This design was run with modified .lib files in place of the original ASAP7 PDK's. Gate delays, capacitances and power were changed (see the excerpt below), so these are not the results of the original ASAP7. The PDK's .lef, .gds and wire RC files are unchanged.

`src/rtl/fp_pkg.sv`:
```
// Shared floating-point definitions: operand classes, special constants and FSM states.
// Reused by the sequential multiplier and the divider.
package fp_pkg;

    typedef enum logic [2:0] {
        CLS_ZERO    = 3'd0,
        CLS_NORMAL  = 3'd1,
        CLS_INF_POS = 3'd2,
        CLS_INF_NEG = 3'd3,
        CLS_NAN     = 3'd4
    } fp_class_e;

    localparam logic [31:0] NAN_NUM = 32'hFF80_0001;
    localparam logic [30:0] INF_ABS = 31'h7F80_0000;
    localparam int          BIAS    = 127;

    typedef enum logic [1:0] {
        ST_IDLE,
        ST_MULT,
        ST_NORM,
        ST_DONE
    } fp_state_e;

    // Result of a multiplication where at least one operand is not NORMAL.
    function automatic logic [31:0] mul_special(input fp_class_e ca, input fp_class_e cb,
                                                input logic s);
        logic a_inf;
        logic b_inf;
        a_inf = (ca == CLS_INF_POS) || (ca == CLS_INF_NEG);
        b_inf = (cb == CLS_INF_POS) || (cb == CLS_INF_NEG);
        if (ca == CLS_NAN || cb == CLS_NAN)
            return NAN_NUM;
        if ((ca == CLS_ZERO && b_inf) || (a_inf && cb == CLS_ZERO))
            return NAN_NUM;
        if (a_inf || b_inf)
            return {s, INF_ABS};
        return 32'h0000_0000;
    endfunction

endpackage

```
`src/rtl/fp_classify.sv`:
```
// Classifies one IEEE-754 single-precision operand; subnormals are treated as zero.
module fp_classify
    import fp_pkg::*;
(
    input  logic [31:0] x,
    output fp_class_e   cls,
    output logic        is_special
);

    always_comb begin
        if (x[30:23] == 8'h00)
            cls = CLS_ZERO;
        else if (x[30:23] == 8'hFF)
            cls = (x[22:0] != 23'h0) ? CLS_NAN : (x[31] ? CLS_INF_NEG : CLS_INF_POS);
        else
            cls = CLS_NORMAL;
        is_special = (cls != CLS_NORMAL);
    end

endmodule

```
`src/rtl/fp_mul_seq.sv`:
```
// Sequential single-precision multiplier: special-value table plus a shift-add mantissa
// product (one multiplier bit per cycle). Define FP_MUL_RNE_EN for round-to-nearest-even,
// otherwise the mantissa is truncated.
module fp_mul_seq
    import fp_pkg::*;
#(
    parameter int MANT_W = 24
) (
    input  logic        clk,
    input  logic        rst_n,
    input  logic        in_valid,
    output logic        in_ready,
    input  logic [31:0] a,
    input  logic [31:0] b,
    output logic        out_valid,
    input  logic        out_ready,
    output logic [31:0] out,
    output logic        special
);

    localparam int PW    = 2 * MANT_W;
    localparam int FW    = MANT_W - 1;
    localparam int CNT_W = $clog2(MANT_W);
    localparam logic [CNT_W-1:0] LAST = CNT_W'(MANT_W - 1);

    fp_class_e cls_a, cls_b;
    logic      sp_a, sp_b;

    fp_classify u_cls_a (.x(a), .cls(cls_a), .is_special(sp_a));
    fp_classify u_cls_b (.x(b), .cls(cls_b), .is_special(sp_b));

    fp_state_e          state, state_d;
    logic [PW-1:0]      acc, acc_d;
    logic [PW-1:0]      mcand, mcand_d;
    logic [MANT_W-1:0]  mplier, mplier_d;
    logic [CNT_W-1:0]   count, count_d;
    logic signed [9:0]  exp_r, exp_d;
    logic               sign_r, sign_d;
    logic [31:0]        out_d;
    logic               special_d;
    logic [31:0]        norm_result;

    // Normalise, round and pack the finished product.
    logic               top;
    logic [FW-1:0]      frac;
    logic               round_up;
    logic [MANT_W:0]    rnd_sum;
    logic [FW-1:0]      frac_f;
    logic signed [9:0]  exp_f;

    always_comb begin
        top  = acc[PW-1];
        frac = top ? acc[PW-2 -: FW] : acc[PW-3 -: FW];
`ifdef FP_MUL_RNE_EN
        begin
            logic guard;
            logic sticky;
            guard    = top ? acc[PW-1-MANT_W] : acc[PW-2-MANT_W];
            sticky   = top ? (|acc[PW-2-MANT_W:0]) : (|acc[PW-3-MANT_W:0]);
            round_up = guard & (sticky | frac[0]);
        end
`else
        round_up = 1'b0;
`endif
        rnd_sum = {2'b01, frac} + {{MANT_W{1'b0}}, round_up};
        frac_f  = rnd_sum[MANT_W] ? rnd_sum[MANT_W-1:1] : rnd_sum[FW-1:0];
        exp_f   = exp_r + {9'd0, top} + {9'd0, rnd_sum[MANT_W]};
        if (exp_f >= 10'sd255)
            norm_result = {sign_r, INF_ABS};
        else if (exp_f <= 10'sd0)
            norm_result = 32'h0000_0000;
        else
            norm_result = {sign_r, exp_f[7:0], frac_f};
    end

    // NOTE: every signal driven here gets a default first, so no path can infer a latch.
    always_comb begin
        state_d   = state;
        acc_d     = acc;
        mcand_d   = mcand;
        mplier_d  = mplier;
        count_d   = count;
        exp_d     = exp_r;
        sign_d    = sign_r;
        out_d     = out;
        special_d = special;
        case (state)
            ST_IDLE: begin
                if (in_valid && in_ready) begin
                    sign_d = a[31] ^ b[31];
                    if (sp_a || sp_b) begin
                        out_d     = mul_special(cls_a, cls_b, a[31] ^ b[31]);
                        special_d = 1'b1;
                        state_d   = ST_DONE;
                    end else begin
                        acc_d    = '0;
                        mcand_d  = PW'({1'b1, a[FW-1:0]});
                        mplier_d = {1'b1, b[FW-1:0]};
                        count_d  = '0;
                        exp_d    = 10'({2'b00, a[30:23]}) + 10'({2'b00, b[30:23]}) - 10'(BIAS);
                        state_d  = ST_MULT;
                    end
                end
            end
            ST_MULT: begin
                if (mplier[0])
                    acc_d = acc + mcand;
                mcand_d  = mcand << 1;
                mplier_d = mplier >> 1;
                count_d  = count + 1'b1;
                if (count == LAST)
                    state_d = ST_NORM;
            end
            ST_NORM: begin
                out_d     = norm_result;
                special_d = 1'b0;
                state_d   = ST_DONE;
            end
            ST_DONE: begin
                if (out_ready)
                    state_d = ST_IDLE;
            end
            default: state_d = ST_IDLE;
        endcase
    end

    // NOTE: sequential state uses non-blocking assignments so every register samples
    // the pre-edge values regardless of statement order.
    always_ff @(posedge clk or negedge rst_n) begin
        if (!rst_n) begin
            state     <= ST_IDLE;
            in_ready  <= 1'b0;
            out_valid <= 1'b0;
            out       <= '0;
            special   <= 1'b0;
            acc       <= '0;
            mcand     <= '0;
            mplier    <= '0;
            count     <= '0;
            exp_r     <= '0;
            sign_r    <= 1'b0;
        end else begin
            state     <= state_d;
            in_ready  <= (state_d == ST_IDLE);
            out_valid <= (state_d == ST_DONE);
            out       <= out_d;
            special   <= special_d;
            acc       <= acc_d;
            mcand     <= mcand_d;
            mplier    <= mplier_d;
            count     <= count_d;
            exp_r     <= exp_d;
            sign_r    <= sign_d;
        end
    end

endmodule

```
`config.mk`:
```
export PLATFORM = asap7
export DESIGN_NAME = fp_mul_seq
export DESIGN_NICKNAME = d
export VERILOG_FILES = /design/src/rtl/fp_pkg.sv /design/src/rtl/fp_classify.sv /design/src/rtl/fp_mul_seq.sv
export SDC_FILE = /design/constraint.sdc
export NUM_CORES = 1
export LEC_CHECK = 0
export ABC_AREA = 1
export BC_NLDM_LIB_FILES = /design/modified/asap7sc7p5t_AO_RVT_FF_nldm_211120.lib /design/modified/asap7sc7p5t_INVBUF_RVT_FF_nldm_220122.lib /design/modified/asap7sc7p5t_OA_RVT_FF_nldm_211120.lib /design/modified/asap7sc7p5t_SIMPLE_RVT_FF_nldm_211120.lib /design/modified/asap7sc7p5t_SEQ_RVT_FF_nldm_220123.lib
export CAP_MARGIN = 20
export CORE_MARGIN = 1
export CORE_UTILIZATION = 43
export CORNER = BC
export DETAILED_ROUTE_END_ITERATION = 8
export DONT_BUFFER_PORTS = 1
export PLACE_DENSITY = 0.61
export SLEW_MARGIN = 10
export SYNTH_ARGS = -nofsm -noshare
export SYNTH_HDL_FRONTEND = slang
export SYNTH_HIERARCHICAL = 1
export SYNTH_MINIMUM_KEEP_SIZE = 0
export SYNTH_SLANG_ARGS = --single-unit
```
`constraint.sdc`:
```
# times in ps, capacitances in fF
create_clock -name clk -period 200 [get_ports clk]
set_clock_uncertainty 20 [all_clocks]
set_input_delay 60 -clock clk [delete_from_list [all_inputs] [get_ports clk]]
set_output_delay 60 -clock clk [all_outputs]
set_load 2 [all_outputs]
```
`asap7_excerpts/config.mk`:
```
# Some lines of asap7/config.mk
# The design's config.mk overrides what is set with ?=.
export DONT_USE_CELLS          = *x1p*_ASAP7* *xp*_ASAP7*
export DONT_USE_CELLS          += SDF* ICG*
export MIN_ROUTING_LAYER       ?= M2
export MIN_CLK_ROUTING_LAYER   ?= M4
export MAX_ROUTING_LAYER       ?= M7
```
`asap7_excerpts/tech.lef`:
```
# Some lines of asap7/lef/asap7_tech_1x_201209.lef
LAYER M1
  TYPE ROUTING ;
  DIRECTION VERTICAL ;
  PITCH 0.036 ;
  WIDTH 0.018 ;
END M1
LAYER M2
  TYPE ROUTING ;
  DIRECTION HORIZONTAL ;
  WIDTH 0.018 ;
  PITCH 0.045 0.036 ;
END M2
LAYER M3
  TYPE ROUTING ;
  DIRECTION VERTICAL ;
  PITCH 0.036 ;
  WIDTH 0.018 ;
END M3
LAYER M4
  TYPE ROUTING ;
  DIRECTION HORIZONTAL ;
  PITCH 0.048 ;
  WIDTH 0.024 ;
END M4
LAYER M5
  TYPE ROUTING ;
  DIRECTION VERTICAL ;
  PITCH 0.048 ;
  WIDTH 0.024 ;
END M5
LAYER M6
  TYPE ROUTING ;
  DIRECTION HORIZONTAL ;
  PITCH 0.064 ;
  WIDTH 0.032 ;
END M6
LAYER M7
  TYPE ROUTING ;
  DIRECTION VERTICAL ;
  PITCH 0.064 ;
  WIDTH 0.032 ;
  TYPE ROUTING ;
  DIRECTION VERTICAL ;
END M7
# Some lines of asap7/lef/asap7sc7p5t_28_R_1x_220121a.lef
SITE asap7sc7p5t
  CLASS CORE ;
  SIZE 0.054 BY 0.270 ;
END asap7sc7p5t
```
`asap7_excerpts/setRC.tcl`:
```
# Some lines of asap7/setRC.tcl
# kohm/um and fF/um, for estimates until the routed wires are extracted.
set_layer_rc -layer M2 -resistance 4.62311E-02 -capacitance 1.84542E-01
set_layer_rc -layer M3 -resistance 3.63251E-02 -capacitance 1.53955E-01
set_layer_rc -layer M4 -resistance 2.03083E-02 -capacitance 1.89434E-01
set_layer_rc -layer M5 -resistance 1.93005E-02 -capacitance 1.71593E-01
set_layer_rc -layer M6 -resistance 1.18619E-02 -capacitance 1.76146E-01
set_layer_rc -layer M7 -resistance 1.25311E-02 -capacitance 1.47030E-01
set_wire_rc -signal -resistance 3.23151E-02 -capacitance 1.73323E-01
set_wire_rc -clock -resistance 5.13971E-02 -capacitance 1.44549E-01
```
`asap7_excerpts/modified/cells.lib`:
```
/* Modified .lib (not the original ASAP7 values) */
/* An excerpt, not the whole library; the values are the modified ones that the flow read. Cells:
   for some kinds of gate, the type with the most instances after synthesis of the first run. Some
   cells of the worst setup path after layout of the first run are included. Some of that path's
   arcs have their delay table, with only the index points near the path's slews and loads. Where
   several tables fit an arc's edges, the slowest sets its delay; tables that set no delay on this
   path are left out. The other tables are samples, cut to their first index points. All files have
   the units and conditions of the first. Other cells, attributes and tables are omitted. */
/* /design/modified/asap7sc7p5t_AO_RVT_FF_nldm_211120.lib (modified) */
library (asap7sc7p5t_AO_RVT_FF_nldm_211120) {
  delay_model : table_lookup;
  capacitive_load_unit (1,ff);
  leakage_power_unit : "1pW";
  time_unit : "1ps";
  voltage_unit : "1V";
  nom_voltage : 0.77;
  lu_table_template (delay_template_7x7_x1) {
    variable_1 : input_net_transition;
    variable_2 : total_output_net_capacitance;
  }
  cell (AO21x1_ASAP7_75t_R) {
    area : 0.08748;
    leakage_power () {
      value : 209.139;
    }
    pin (Y) {
      direction : output;
      function : "(A1 * A2) + (B)";
      max_capacitance : 46.08;
      timing () {
        related_pin : "A1";
        timing_sense : positive_unate;
        timing_type : combinational;
        cell_fall (delay_template_7x7_x1) {
          index_1 ("5, 10, 20");
          index_2 ("0.72, 1.44");
          values ( \
            "9.12454, 10.5223", \
            "10.0797, 11.4767", \
            "11.9206, 13.329" \
          );
        }
      }
    }
    pin (A1) {
      direction : input;
      capacitance : 0.719209;
    }
    pin (A2) {
      direction : input;
      capacitance : 0.735641;
    }
    pin (B) {
      direction : input;
      capacitance : 0.735977;
    }
  }
}
/* /design/modified/asap7sc7p5t_INVBUF_RVT_FF_nldm_220122.lib (modified) */
library (asap7sc7p5t_INVBUF_RVT_FF_nldm_211120) {
  lu_table_template (delay_template_7x7_x1) {
    variable_1 : input_net_transition;
    variable_2 : total_output_net_capacitance;
  }
  cell (BUFx2_ASAP7_75t_R) {
    area : 0.0729;
    leakage_power () {
      value : 182.655;
    }
    pin (Y) {
      direction : output;
      function : "A";
      max_capacitance : 92.16;
    }
    pin (A) {
      direction : input;
      capacitance : 0.519338;
    }
  }
  cell (BUFx3_ASAP7_75t_R) {
    area : 0.08748;
    pin (Y) {
      direction : output;
      function : "A";
      max_capacitance : 92.16;
      timing () {
        related_pin : "A";
        timing_sense : positive_unate;
        timing_type : combinational;
        cell_rise (delay_template_7x7_x1) {
          index_1 ("20, 40, 80");
          index_2 ("2.88, 5.76, 11.52, 23.04");
          values ( \
            "12.0716, 14.0721, 17.7044, 24.8027", \
            "14.5787, 16.6017, 20.2977, 27.3645", \
            "17.842, 19.9195, 23.6295, 30.7388" \
          );
        }
      }
    }
    pin (A) {
      direction : input;
      capacitance : 0.624162;
    }
  }
  cell (INVx1_ASAP7_75t_R) {
    area : 0.04374;
    leakage_power () {
      value : 61.3185;
    }
    pin (Y) {
      direction : output;
      function : "!A";
      max_capacitance : 46.08;
      timing () {
        related_pin : "A";
        timing_sense : negative_unate;
        timing_type : combinational;
        cell_rise (delay_template_7x7_x1) {
          index_1 ("40, 80");
          index_2 ("5.76, 11.52");
          values ( \
            "24.793, 37.1634", \
            "33.3747, 48.3517" \
          );
        }
      }
    }
    pin (A) {
      direction : input;
      capacitance : 0.622182;
    }
  }
}
/* /design/modified/asap7sc7p5t_OA_RVT_FF_nldm_211120.lib (modified) */
library (asap7sc7p5t_OA_RVT_FF_nldm_211120) {
  lu_table_template (delay_template_7x7_x1) {
    variable_1 : input_net_transition;
    variable_2 : total_output_net_capacitance;
  }
  power_lut_template (power_template_7x7_x1) {
    variable_1 : input_transition_time;
    variable_2 : total_output_net_capacitance;
  }
  cell (OAI21x1_ASAP7_75t_R) {
    area : 0.11664;
    leakage_power () {
      value : 127.289;
    }
    pin (Y) {
      direction : output;
      function : "(!A1 * !A2) + (!B)";
      max_capacitance : 46.08;
      internal_power () {
        related_pin : "B";
        when : "(!A1 * A2)";
        rise_power (power_template_7x7_x1) {
          index_1 ("5, 10");
          index_2 ("0.72, 1.44, 2.88");
          values ( \
            "0.264515, 0.26963, 0.276744", \
            "0.258388, 0.261474, 0.267995" \
          );
        }
      }
    }
    pin (A1) {
      direction : input;
      capacitance : 1.27639;
    }
    pin (A2) {
      direction : input;
      capacitance : 1.11129;
    }
    pin (B) {
      direction : input;
      capacitance : 1.42026;
    }
  }
  cell (OAI22x1_ASAP7_75t_R) {
    area : 0.1458;
    pin (Y) {
      direction : output;
      function : "(!A1 * !A2) + (!B1 * !B2)";
      max_capacitance : 46.08;
      timing () {
        related_pin : "A1";
        timing_sense : negative_unate;
        timing_type : combinational;
        when : "(!A2 * B1 * !B2)";
        cell_rise (delay_template_7x7_x1) {
          index_1 ("5, 10");
          index_2 ("0.72, 1.44, 2.88");
          values ( \
            "4.37467, 5.5436, 7.79768", \
            "5.02071, 6.18621, 8.46792" \
          );
        }
      }
    }
    pin (A1) {
      direction : input;
      capacitance : 1.23357;
    }
    pin (A2) {
      direction : input;
      capacitance : 1.37525;
    }
    pin (B1) {
      direction : input;
      capacitance : 1.13752;
    }
    pin (B2) {
      direction : input;
      capacitance : 1.28674;
    }
  }
}
/* /design/modified/asap7sc7p5t_SIMPLE_RVT_FF_nldm_211120.lib (modified) */
library (asap7sc7p5t_SIMPLE_RVT_FF_nldm_250407) {
  lu_table_template (delay_template_7x7) {
    variable_1 : input_net_transition;
    variable_2 : total_output_net_capacitance;
  }
  power_lut_template (power_template_7x7) {
    variable_1 : input_transition_time;
    variable_2 : total_output_net_capacitance;
  }
  cell (AND3x1_ASAP7_75t_R) {
    area : 0.08748;
    cell_leakage_power : 116.713;
    leakage_power () {
      value : 116.713;
    }
    pin (Y) {
      direction : output;
      function : "(A * B * C)";
      max_capacitance : 46.08;
      timing () {
        related_pin : "A";
        timing_sense : positive_unate;
        timing_type : combinational;
        cell_rise (delay_template_7x7) {
          index_1 ("5, 10");
          index_2 ("0.72, 1.44, 2.88");
          values ( \
            "14.7516, 17.1492, 21.2431", \
            "15.9277, 18.3119, 22.3994" \
          );
        }
      }
    }
    pin (A) {
      direction : input;
      capacitance : 0.679455;
    }
    pin (B) {
      direction : input;
      capacitance : 0.636945;
    }
    pin (C) {
      direction : input;
      capacitance : 0.671234;
    }
  }
  cell (FAx1_ASAP7_75t_R) {
    area : 0.20412;
    cell_leakage_power : 186.15;
    leakage_power () {
      value : 186.15;
    }
    pin (CON) {
      direction : output;
      function : "(!A * !B) + (!A * !CI) + (!B * !CI)";
      max_capacitance : 46.08;
      timing () {
        related_pin : "A";
        timing_sense : negative_unate;
        timing_type : combinational;
        cell_rise (delay_template_7x7) {
          index_1 ("5, 10");
          index_2 ("0.72, 1.44, 2.88");
          values ( \
            "10.675, 13.5478, 19.2301", \
            "11.7043, 14.5867, 20.2858" \
          );
        }
      }
    }
    pin (SN) {
      direction : output;
      function : "(A * B * !CI) + (A * !B * CI) + (!A * B * CI) + (!A * !B * !CI)";
      max_capacitance : 46.08;
    }
    pin (A) {
      direction : input;
      capacitance : 2.3702;
    }
    pin (B) {
      direction : input;
      capacitance : 2.6007;
    }
    pin (CI) {
      direction : input;
      capacitance : 1.9155;
    }
  }
  cell (NAND2x1_ASAP7_75t_R) {
    area : 0.08748;
    cell_leakage_power : 162.841;
    leakage_power () {
      value : 162.841;
    }
    pin (Y) {
      direction : output;
      function : "(!A) + (!B)";
      max_capacitance : 46.08;
      timing () {
        related_pin : "A";
        timing_sense : negative_unate;
        timing_type : combinational;
        cell_fall (delay_template_7x7) {
          index_1 ("5, 10, 20");
          index_2 ("0.72, 1.44");
          values ( \
            "5.32911, 6.73907", \
            "6.13512, 7.70046", \
            "7.17346, 8.97911" \
          );
        }
      }
    }
    pin (A) {
      direction : input;
      capacitance : 1.43504;
    }
    pin (B) {
      direction : input;
      capacitance : 1.43713;
    }
  }
  cell (NOR2x1_ASAP7_75t_R) {
    area : 0.08748;
    cell_leakage_power : 117.893;
    leakage_power () {
      value : 117.893;
    }
    pin (Y) {
      direction : output;
      function : "(!A * !B)";
      max_capacitance : 46.08;
      timing () {
        related_pin : "A";
        timing_sense : negative_unate;
        timing_type : combinational;
        cell_rise (delay_template_7x7) {
          index_1 ("5, 10");
          index_2 ("0.72, 1.44");
          values ( \
            "4.32459, 5.52863", \
            "5.10138, 6.34385" \
          );
        }
      }
      internal_power () {
        related_pin : "B";
        rise_power (power_template_7x7) {
          index_1 ("5, 10");
          index_2 ("0.72, 1.44, 2.88");
          values ( \
            "0.530327, 0.542583, 0.55244", \
            "0.516701, 0.526865, 0.540259" \
          );
        }
      }
    }
    pin (A) {
      direction : input;
      capacitance : 1.24196;
    }
    pin (B) {
      direction : input;
      capacitance : 1.25878;
    }
  }
  cell (OR2x2_ASAP7_75t_R) {
    area : 0.08748;
    cell_leakage_power : 140.975;
    leakage_power () {
      value : 140.975;
    }
    pin (Y) {
      direction : output;
      function : "(A) + (B)";
      max_capacitance : 92.16;
      timing () {
        related_pin : "A";
        timing_sense : positive_unate;
        timing_type : combinational;
        cell_rise (delay_template_7x7) {
          index_1 ("5, 10, 20");
          index_2 ("1.44, 2.88, 5.76");
          values ( \
            "8.85589, 10.3162, 12.8905", \
            "9.82353, 11.28, 13.8591", \
            "11.6473, 13.1037, 15.676" \
          );
        }
      }
    }
    pin (A) {
      direction : input;
      capacitance : 0.551154;
    }
    pin (B) {
      direction : input;
      capacitance : 0.54916;
    }
  }
  cell (TIEHIx1_ASAP7_75t_R) {
    area : 0.04374;
    cell_leakage_power : 1.49618;
    leakage_power () {
      value : 1.49618;
    }
    pin (H) {
      direction : output;
      function : "1";
    }
  }
  cell (XOR2x2_ASAP7_75t_R) {
    area : 0.16038;
    cell_leakage_power : 258.661;
    leakage_power () {
      value : 258.661;
    }
    pin (Y) {
      direction : output;
      function : "(A * !B) + (!A * B)";
      max_capacitance : 92.16;
      timing () {
        related_pin : "A";
        timing_sense : non_unate;
        timing_type : combinational;
        cell_rise (delay_template_7x7) {
          index_1 ("5, 10, 20");
          index_2 ("1.44, 2.88, 5.76");
          values ( \
            "15.9602, 17.7464, 20.7871", \
            "16.974, 18.7631, 21.8032", \
            "18.7372, 20.5278, 23.5698" \
          );
        }
      }
    }
    pin (A) {
      direction : input;
      capacitance : 1.33441;
    }
    pin (B) {
      direction : input;
      capacitance : 1.44953;
    }
  }
}
/* /design/modified/asap7sc7p5t_SEQ_RVT_FF_nldm_220123.lib (modified) */
library (asap7sc7p5t_SEQ_RVT_FF_nldm_220123) {
  lu_table_template (delay_template_7x7) {
    variable_1 : input_net_transition;
    variable_2 : total_output_net_capacitance;
  }
  power_lut_template (passive_power_template_7x1) {
    variable_1 : input_transition_time;
  }
  cell (DFFASRHQNx1_ASAP7_75t_R) {
    area : 0.37908;
    leakage_power () {
      value : 518.625;
    }
    pin (QN) {
      direction : output;
      function : "IQN";
      max_capacitance : 46.08;
      timing () {
        related_pin : "CLK";
        timing_sense : non_unate;
        timing_type : rising_edge;
        cell_fall (delay_template_7x7) {
          index_1 ("5, 10");
          index_2 ("1.44, 2.88, 5.76");
          values ( \
            "21.838, 25.2486, 30.4505", \
            "22.6681, 26.079, 31.2794" \
          );
        }
      }
    }
    pin (CLK) {
      direction : input;
      capacitance : 0.518247;
      internal_power () {
        when : "(!D * !RESETN * !SETN * !QN)";
        rise_power (passive_power_template_7x1) {
          index_1 ("5, 10, 20");
          values ( \
            "0.2676, 0.263728, 0.259978" \
          );
        }
      }
    }
    pin (D) {
      direction : input;
      capacitance : 0.642132;
    }
    pin (RESETN) {
      direction : input;
      capacitance : 0.826996;
    }
    pin (SETN) {
      direction : input;
      capacitance : 1.19939;
    }
    ff (IQN,IQNN) {
      clear : "!SETN";
      clocked_on : "CLK";
      next_state : "!D";
      preset : "!RESETN";
    }
  }
}
```
The following results are with the modified .lib, not the original.
Word-level counts from Yosys, hierarchy flattened
Index checks and enable logic that the tools add are counted.
Storage, ports and cells
  register bits after elaboration: 173
  input port bits: 68
  output and inout bits: 35
  word-level logic and storage cells: 119
Operators by class
  $add $sub $neg: 5
  magnitude comparators: 2
  equality and inequality tests: 19
  multiplexer cells: 56
  bitwise logic cells: 2
  reductions and logical operators: 24
Operators with widths (number)
  $mux W32: 10
  $mux W48: 5
  $pmux W48 S2: 2
  $pmux W32 S2: 1
  $add A48 B48 Y48: 1
  $mux W24: 2
  $pmux W24 S2: 1
  $reduce_bool A23 Y1: 2
  $mux W23: 1
  $mux W1: 19
  $mux W3: 6
  $eq A8 B8 Y1 const B: 2
  $logic_not A8 Y1: 2
  $eq A3 B2 Y1 const B: 4
  $add A10 B1 Y10: 1
  $ge A10 B9 Y1 const B: 1
  $le A10 B1 Y1 const B: 1
  $mux W5: 2
  $pmux W5 S2: 1
  $sub A9 B7 Y10 const B: 1
  $add A8 B8 Y9: 1
  $reduce_and A3 Y1: 3
  $mux W2: 4
  $ne A2 B2 Y1 const B: 4
  17 further kinds: 31

Depth between registers and ports, before layout
Gate-level depths: netlist of the first run.
  word-level depth: 25
  depth in mapped cells: 14
  gate-level depth less buffers: 14

Modules after synthesis
The synthesis of the first run kept the hierarchy.
Modules (own cells, without submodules)
  fp_mul_seq: instances 1, cells each 1573, area an instance 196.713 um^2, sequential area each 65.581 um^2
  fp_classify: instances 2, cells each 34, area an instance 3.397 um^2, sequential area each 0.000 um^2

Worst setup path after synthesis of the first run
No wires, ideal clock.
  kind: input to register
  start: in a[29]
  end: reg acc[24]
  library setup time: 8.1 ps
  arrival: 189.9 ps
  data required time: 171.9 ps
  slack: -18.0 ps
  cell stages on the path: 10
  path buffers: 1
  cell sequence: NAND2x1 OR4x2 OAI21x1 OR2x2 OR4x1 NOR2x1 NOR2x1 INVx2 BUFx2 OAI22x1
On the way
  cells in the longest elaborated chain, start to end: 7
  elaborated cells between the ends (all ways): 8
  classes of those cells: 3 x eq/ne; 2 x mux; 3 x reduce/logical
RTL lines
  start, declared: line fp_mul_seq.sv:13  | input logic [31:0] a,
  $eq A8 B8 Y1: line fp_classify.sv:13  | else if (x[30:23] == 8'hFF)
  $mux W3: line fp_classify.sv:13
  $mux W3 (*): line fp_classify.sv:11  | if (x[30:23] == 8'h00)
  $ne A3 B1 Y1 (*): line fp_classify.sv:17  | is_special = (cls != CLS_NORMAL);
  via sp_a: line fp_mul_seq.sv:27  | logic sp_a, sp_b;
  $logic_or A1 B1 Y1 (*): line fp_mul_seq.sv:91  | if (sp_a || sp_b) begin
  $ne A2 B2 Y1 (no line) (*)
  $reduce_and A4 Y1 (no line) (*)
  end signal, assigned: line fp_mul_seq.sv:136  | acc <= '0;
  end signal, assigned: line fp_mul_seq.sv:148  | acc <= acc_d;
  end, declared: line fp_mul_seq.sv:33  | logic [PW-1:0] acc, acc_d;
The timed path passes the listed nets; every way through them passes the cells marked *.
A chain may end at the register's enable or synchronous reset.

Worst setup path after layout of the first run
  start: reg acc[47]
  end: reg out[11]
On the way
  cells in the longest elaborated chain, start to end: 5
  elaborated cells between the ends (all ways): 7
  classes of those cells: 1 x add/sub; 2 x order compare; 4 x mux
RTL lines
  $add A10 B1 Y10: line fp_mul_seq.sv:67  | exp_f = exp_r + {9'd0, top} + {9'd0, rnd_sum[MANT_W]};
  $le A10 B1 Y1: line fp_mul_seq.sv:70  | else if (exp_f <= 10'sd0)
  $mux W32: line fp_mul_seq.sv:70
  $mux W32 (*): line fp_mul_seq.sv:68  | if (exp_f >= 10'sd255)
  $pmux W32 S2 (*): line fp_mul_seq.sv:87  | case (state)
  end signal, assigned: line fp_mul_seq.sv:146  | out <= out_d;
  end, declared: line fp_mul_seq.sv:17  | output logic [31:0] out,
Mark *: on every way between the ends. The rest lies on a longest branch, timed or not.

The excerpt's cells in the synthesized netlist of the first run
Cells by type
  INVx1: number 280, area of all instances 12.247 um^2
  NOR2x1: number 255, area of all instances 22.307 um^2
  DFFASRHQNx1: number 173, area of all instances 65.581 um^2
  OAI21x1: number 150, area of all instances 17.496 um^2
  NAND2x1: number 140, area of all instances 12.247 um^2
  AO21x1: number 115, area of all instances 10.060 um^2
  BUFx2: number 72, area of all instances 5.249 um^2
  XOR2x2: number 64, area of all instances 10.264 um^2
  OAI22x1: number 41, area of all instances 5.978 um^2
  AND3x1: number 27, area of all instances 2.362 um^2
  OR2x2: number 20, area of all instances 1.750 um^2
  FAx1: number 6, area of all instances 1.225 um^2
  BUFx3: number 5, area of all instances 0.437 um^2
  TIEHIx1: number 1, area of all instances 0.044 um^2
  types not in the excerpt (25): number 292, area of all instances 36.260 um^2
  total: number 1641, area of all instances 203.508 um^2

Worst setup path after layout of the first run, arc by arc
Extracted parasitics: loads include the wires, and delays are computed at the effective capacitance, not at the whole load.
Start of the path
  kind: register to register
  clock arrival at the launching flip-flop: 45.3 ps
Arc by arc
  DFFASRHQNx1: arc CLK->QN, edge in and out rise->fall, wire delay to the input 0.0 ps, slew at the input 8.3 ps, fanout 2, load 4.69 fF, cell delay 28.6 ps, arrival at the output 73.8 ps
  BUFx6f: arc A->Y, edge in and out fall->fall, wire delay to the input 0.4 ps, slew at the input 21.1 ps, fanout 28, load 41.47 fF, cell delay 15.7 ps, arrival at the output 89.9 ps
  INVx1: arc A->Y, edge in and out fall->rise, wire delay to the input 17.9 ps, slew at the input 61.8 ps, fanout 7, load 10.64 fF, cell delay 40.6 ps, arrival at the output 148.5 ps
  BUFx3: arc A->Y, edge in and out rise->rise, wire delay to the input 0.4 ps, slew at the input 62.1 ps, fanout 7, load 11.14 fF, cell delay 21.3 ps, arrival at the output 170.1 ps
  NAND2x1: arc A->Y, edge in and out rise->fall, wire delay to the input 1.0 ps, slew at the input 19.3 ps, fanout 1, load 0.74 fF, cell delay 7.1 ps, arrival at the output 178.3 ps
  AO21x1: arc A1->Y, edge in and out fall->fall, wire delay to the input 0.1 ps, slew at the input 9.7 ps, fanout 1, load 1.23 fF, cell delay 10.9 ps, arrival at the output 189.3 ps
  AO21x1: arc B->Y, edge in and out fall->fall, wire delay to the input 0.2 ps, slew at the input 6.7 ps, fanout 1, load 1.48 fF, cell delay 11.2 ps, arrival at the output 200.8 ps
  OAI22x1: arc A1->Y, edge in and out fall->rise, wire delay to the input 0.1 ps, slew at the input 7.4 ps, fanout 1, load 0.69 fF, cell delay 4.6 ps, arrival at the output 205.5 ps
End of the path
  arrival: 205.6 ps
  data required time: 214.7 ps
  slack: 9.1 ps

The following results are with the modified .lib, not the original.
==> flow_summary.toml, run 1 <==
[run_status]
outcome = "finished, final reports clean"

[clock_tree]
cts_buffer_depth = 2
cts_tree = "done"
clkTransAtPathRegs_ps = 8
cts.repair_timing.setup_buffer_count = 0
numCtsBuffers = 17
cts.sinks = 173
htreeDepth = 4
root_buffer = "BUFx8"
clk_latency_ps = 48

[worst_setup_path]
cpPeakStageDelay_ps = 41
path_class = "reg -> reg"
worstPathCellList = "BUFx6f > INVx1 > BUFx3 > NAND2x1 > AO21x1 > AO21x1 > OAI22x1"
start_kind = "register"
cp_data_arrival_time_ps = 206
crit_required_ps = 215
worstSetupEndpointType = "register"
path_delay_family = "buffers and inverters"
crit_buf_inv = 3
worst_path_most_repeated_cell = "AO21x1"
slowest_stage = "INVx1"
crit_fanout = 28

[logic_synthesis]
yosys.area.top_type_share = 0.3223
synth_comb_area_leader = "compound AO/OA/AOI/OAI gates"
synth_area_leaders = "DFFASRHQNx1, NOR2x1, OAI21x1"
ys_top_cells_by_count = "INVx1, NOR2x1, DFFASRHQNx1"
yosysMostFrequentCell = "INVx1"
syn_inst = 1641
syn_area_per_cell_sq_um = 0.1240
synth.largest_area_cell = "DFFASRHQNx1"
synthSimpleGateAreaFrac = 0.2181
synthAdderAreaFrac = 0.009887
synthArstFlopShare = 1.000
synth_area_sq_um = 203.5
synth_cell_type_count = 39
seq_area_frac_synth = 0.3223
yosysWarnings = 34
synth_xor_area_frac = 0.07172
ys_ff_latch = 173
synth_compound_area_frac = 0.2861
synthFlopType = "DFFASRHQNx1"

[detailed_routing]
drc = 0
drtIter0Drc = 318
avgViaCountPerCell = 7.275
vias = 14520
wirelength_um = 4504
route.detailed.wl_per_inst_um = 2.257
postRouteAntennaNets = 0
dr.pass1.iters = 4

[sta]
finalCriticalPeriod_ps = 190.9
hold_viol = 0
rsz0062_at_grt = "no"
period_share = 0.9546
max_freq_ghz = 5.238
worst_hold_slack_ps = 0.6712
setup_viol = 0
maxSlewHeadroom = 0.3697
worst_pin_slew_ps = 201.7
drv_slew = 0

[grt]
grt-ovfl-total = 0
grt_max_degree = 174
grt_usage = 0.09787
grt_pass1_vias = 13200
grt_pass1_wl_um = 6992

[floorplanning]
coreArea_sq_um = 468.9
fp.dieH_um = 23.75
die-area_sq_um = 564.3
rows = 80
io_pins = 103
initial_core_util = 0.4340
die_w_um = 23.75

[place]
dp_cells = 1951
dp_hpwl_um = 3549
io_buffers = 0
place.gp.congestion = 0.5766

[cells_and_area]
layout.nets = 1897
drive_gt1_frac = 0.1541
stdcell_count = 1996
post-route-util = 0.4797
antennaDiodeCount = 0
area_delta_synth_final_pct = 10.52

[pwr]
vdd_drop_max_uv = 13860
p_leak_nw = 260.2
powerDensity_nw_per_um2 = 36350

[flow_run]
maxCapViolCount = 0

[worst_hold_path]
hold_path_class = "reg -> reg"
==> final timing paths <==
| check | from | endpoint | slack (ps) | cells after the start |
|---|---|---|---|---|
| max in group asynchronous | rst_n | mcand[13] | 85 | 1 |
| worst min-delay path | out[14] | out[14] | 0.7 | 1 |
| min in group asynchronous | rst_n | mcand[33] | 2 | 1 |
| worst max-delay path | acc[47] | out[11] | 9 | 7 |
| worst min register to register | out[14] | out[14] | 0.7 | 1 |
| worst max register to register | acc[47] | out[11] | 9 | 7 |
==> flip-flops by register name, indices dropped and copies added (netlist names) <==
signal	cells
sign_r	1
count	5
in_ready	1
state	2
out_valid	1
exp_r	10
mplier	24
special	1
out	32
mcand	48
acc	48
==> cell families (layout without fill, tap and decap cells) <==
family,Yosys count,count (layout)
AO/OA/AOI/OAI,507,507
buffers and inverters,364,387
adder cells (fa/ha/maj),12,12
AND/OR/NAND/NOR,493,493
flip-flops,173,173
other,1,173
XOR/XNOR,91,91
==> routing by layer <==
| metal | wire length (um) | vias up | track usage |
|---|---|---|---|
| M6 | 0 | 0 | 0 |
| M3 | 2244 | 722 | 0.1983 |
| M4 | 346 | 96 | 0.02585 |
| M1 | - | 5536 | - |
| M2 | 1803 | 8166 | 0.2326 |
| M5 | 110 | 0 | 0.02153 |
| M7 | 0 | - | 0 |
==> power by group <==
part,internal [mW],switching [mW]
registers,1.56,0.657
logic,1.42,3.23
clock network,0.700,0.603
total,3.68,4.49
==> layout by cell type, fill, tap and decap left out, types with 8 or more instances in the layout <==
cell           n
INVx1        277
NOR2x1       253
DFFASRHQNx1  173
TIEHIx1      173
OAI21x1      150
NAND2x1      139
AO21x1       115
AOI21x1       87
XOR2x2        64
AO32x1        42
OAI22x1       41
BUFx3         41
AO221x1       30
XNOR2x2       27
AND3x1        27
OR2x2         19
AND2x2        19
OA21x2        18
BUFx16f       18
BUFx6f        17
BUFx2         15
AO22x1        14
OR4x1          8
==> stage by stage <==
| step | worst slack [ps] | total power, mW | TNS, ps | instance area, sq um |
|---|---|---|---|---|
| global route | 7.152 | 8.506 | 0 | 224.9 |
| detailed placement | -7.195 | 6.852 | -30.97 | 216.0 |
| finish | 9.089 | 8.175 | 0 | 224.9 |
| CTS | 8.071 | 8.176 | 0 | 224.4 |
| global placement | -6.680 | 6.825 | -17.93 | 216.0 |
| floorplan | -7.188 | 6.314 | -15.20 | 211.5 |
==> timing repair <==
action                                 CTS  global route
setup endpoints to repair                0             0
endpoints found under the hold margin   11            39
hold buffers                            11             1
resized for setup                        0             0
==> final cells by class <==
type	instances	area (sq um)
Tap cell	160	4.666
Inverter	284	12.61
Tie cell	173	7.567
Multi-Input combinational cell	1103	119.5
Sequential cell	173	65.58
Timing Repair Buffer	71	7.377
Clock buffer	23	6.284
Clock inverter	9	1.341
Fill cell	2560	244.0
(Power assumes the default switching activity.)
==> run 2: changes to the inputs <==
ABC_AREA = unset   (was 1)
clock period = 170 ps   (was 200 ps; I/O delays follow)
The following results are with the modified .lib, not the original.
==> flow_summary.toml, run 2 <==
[run_status]
outcome = "complete, but fails checks"
violations = "hold timing, setup timing"

[sta]
maxSlewHeadroom = 0.07685
finalCriticalPeriod_ps = 228.9
worst_pin_slew_ps = 295.4
hold_viol = 3
max_freq_ghz = 4.369
drv_slew = 0
setup_ws_ps = -58.91
worst_hold_slack_ps = -6.346
setup_viol = 71
rsz0062_at_grt = "yes"
period_share = 1.347

[floorplanning]
coreArea_sq_um = 481.8
fp.dieH_um = 24.09
io_pins = 103
rows = 81
die-area_sq_um = 580.1
die_w_um = 24.09
initial_core_util = 0.4353

[pwr]
p_int_mw = 7.376
pwr-share-comb = 0.707
seqPwrFrac = 0.184
vdd_drop_max_uv = 22620
p_clk_frac = 0.109
p_sw_mw = 7.372
powerDensity_nw_per_um2 = 54000
p_leak_nw = 355.2
switching_share = 0.4998

[cells_and_area]
drive_gt1_frac = 0.4910
mostFrequentLayoutCells = "BUFx3, DFFASRHQNx1, TIEHIx1, BUFx2, INVx1"
regArea_sq_um = 65.58
final_common_cell = "BUFx3"
reg_top3 = "acc x48, mcand x48, out x32"
fillers = 2450
multi_input_area_sq_um = 128.3
area_delta_synth_final_pct = 30.22
layout.nets = 2283
antennaDiodeCount = 0

[grt]
grt_pass1_vias = 15270
grt-ovfl-total = 0
grt_max_degree = 128
grt_pass1_wl_um = 8035
grt_usage = 0.1092

[logic_synthesis]
synth_cell_type_count = 53
synthAdderAreaFrac = 0.02961
synth_area_sq_um = 209.7
synth_compound_area_frac = 0.2770
seq_area_frac_synth = 0.3127
ys_top_cells_by_count = "DFFASRHQNx1, INVx1, AO21x1"
synthArstFlopShare = 1.000
yosysWarnings = 34
synthSimpleGateAreaFrac = 0.2160
synth_comb_area_leader = "compound AO/OA/AOI/OAI gates"
ys_ff_latch = 173
synthFlopType = "DFFASRHQNx1"
yosysMostFrequentCell = "DFFASRHQNx1"
synth_area_leaders = "DFFASRHQNx1, AO21x1, NAND2x1"
syn_area_per_cell_sq_um = 0.1327
yosys.area.top_type_share = 0.3127
synth.largest_area_cell = "DFFASRHQNx1"
synth_xor_area_frac = 0.07668
syn_inst = 1580

[detailed_routing]
dr.pass1.iters = 5
drtIter0Drc = 342
wirelength_um = 5381
avgViaCountPerCell = 7.271
drc = 0
route.detailed.wl_per_inst_um = 2.257
postRouteAntennaNets = 0
vias = 17330

[flow_run]
maxCapViolCount = 0

[clock_tree]
cts.sinks = 173
root_buffer = "BUFx8"
clkTransAtPathRegs_ps = 8
cts_buffer_depth = 2
numCtsBuffers = 17
htreeDepth = 4
cts_tree = "done"
clk_latency_ps = 60

[place]
dp_slack_ps = -47.16
place.gp.congestion = 0.5968
io_buffers = 0
dp_hpwl_um = 4047

[worst_hold_path]
hold_path_class = "in -> async"

[worst_setup_path]
crit_fanout = 3
crit_buf_inv = 2
worst_path_most_repeated_cell = "OA21x2"
worstSetupEndpointType = "register"
reg2reg_depth = 13
slowest_stage = "AND4x1"
cpPeakStageDelay_ps = 25
regToRegStartpoint = "mcand[0]"
path_delay_family = "compound AO/OA/AOI/OAI gates"
startpoint = "mcand[0]"
start_kind = "register"
path_class = "reg -> reg"
worstPathCellList = "NOR2x1 > FAx1 > BUFx3 > AOI22x1 > AO211x2 > AND4x1 > NOR3x1 > BUFx3 > OA21x2 > OA21x2 > XNOR2x2 > AO21x1 > OA21x2"
r2r-end = "acc[30]"
crit_required_ps = 178
cp_data_arrival_time_ps = 237
regToRegSetupSlack_ps = -59
==> run 2: power groups by stage <==
stage                     clock network (mW)  logic (mW)  registers [mW]
final                                   1.60        10.4            2.72
after CTS                               1.60        10.2            2.72
after detailed placement                   0        10.0            2.74
after global placement                     0        9.91            2.73
after floorplan                            0        7.85            2.51
after global routing                    1.67        10.9            2.76
==> run 2: logic make-up after synthesis <==
logic type / Yosys count
xor gates and xnor gates: 100
AOI/OAI and AO/OA: 484
other: 1
buffers and inverters: 290
DFF: 173
adders and majority gates: 44
and+or+nand+nor: 488
==> run 2: layout make-up <==
class                           instances  area share
Clock buffer                           20     0.02296
Clock inverter                         12    0.006887
Inverter                              143     0.02301
Multi-Input combinational cell       1116      0.4696
Sequential cell                       173      0.2401
Tap cell                              162     0.01730
Tie cell                              173     0.02771
Timing Repair Buffer                  585      0.1924
==> run 2: what timing repair did <==
action,in CTS,in global routing
pin swaps,77,72
hold buffers,58,99
endpoints found under the setup margin,81,78
setup buffers,13,32
endpoints found under the hold margin,86,62
gates resized for setup,37,24
==> run 2: per-layer routing <==
| layer | wire, um | track usage |
|---|---|---|
| M5 | 109 | 0.02183 |
| M7 | 0 | 0 |
| M6 | 0 | 0 |
| M4 | 438 | 0.02461 |
| M3 | 2797 | 0.2315 |
| M2 | 2034 | 0.2527 |
==> run 2: per-stage QoR <==
stage,setup TNS [ps],util,cells,area [sq um],power [mW]
floorplan,-5047,-,1752,220.2,10.36
detailed placement,-6267,0.5127,2158,247.0,12.75
global placement,-6068,0.5127,2158,247.0,12.64
finish,-1800,0.5668,2384,273.1,14.75
CTS,-1122,0.5440,2259,262.1,14.55
global route,-1931,0.5668,2384,273.1,15.29
==> run 2: worst max path at each step <==
stage          depth (start not counted)       end  slack, ps
2_1_floorplan                         13  exp_r[8]        -55
3_3_place_gp                          12  exp_r[8]        -46
3_5_place_dp                          12  exp_r[8]        -47
4_1_cts                               11   acc[46]        -47
5_1_grt                               13   acc[30]        -62
6_report                              13   acc[30]        -59
==> run 2: worst reg2reg max path: stages, from the launching register on <==
cell         delay, ps
DFFASRHQNx1         24
NOR2x1               9
FAx1                12
BUFx3               12
AOI22x1              9
AO211x2             14
AND4x1              25
NOR3x1              10
BUFx3               10
OA21x2              11
OA21x2              11
XNOR2x2             16
AO21x1               9
OA21x2               8
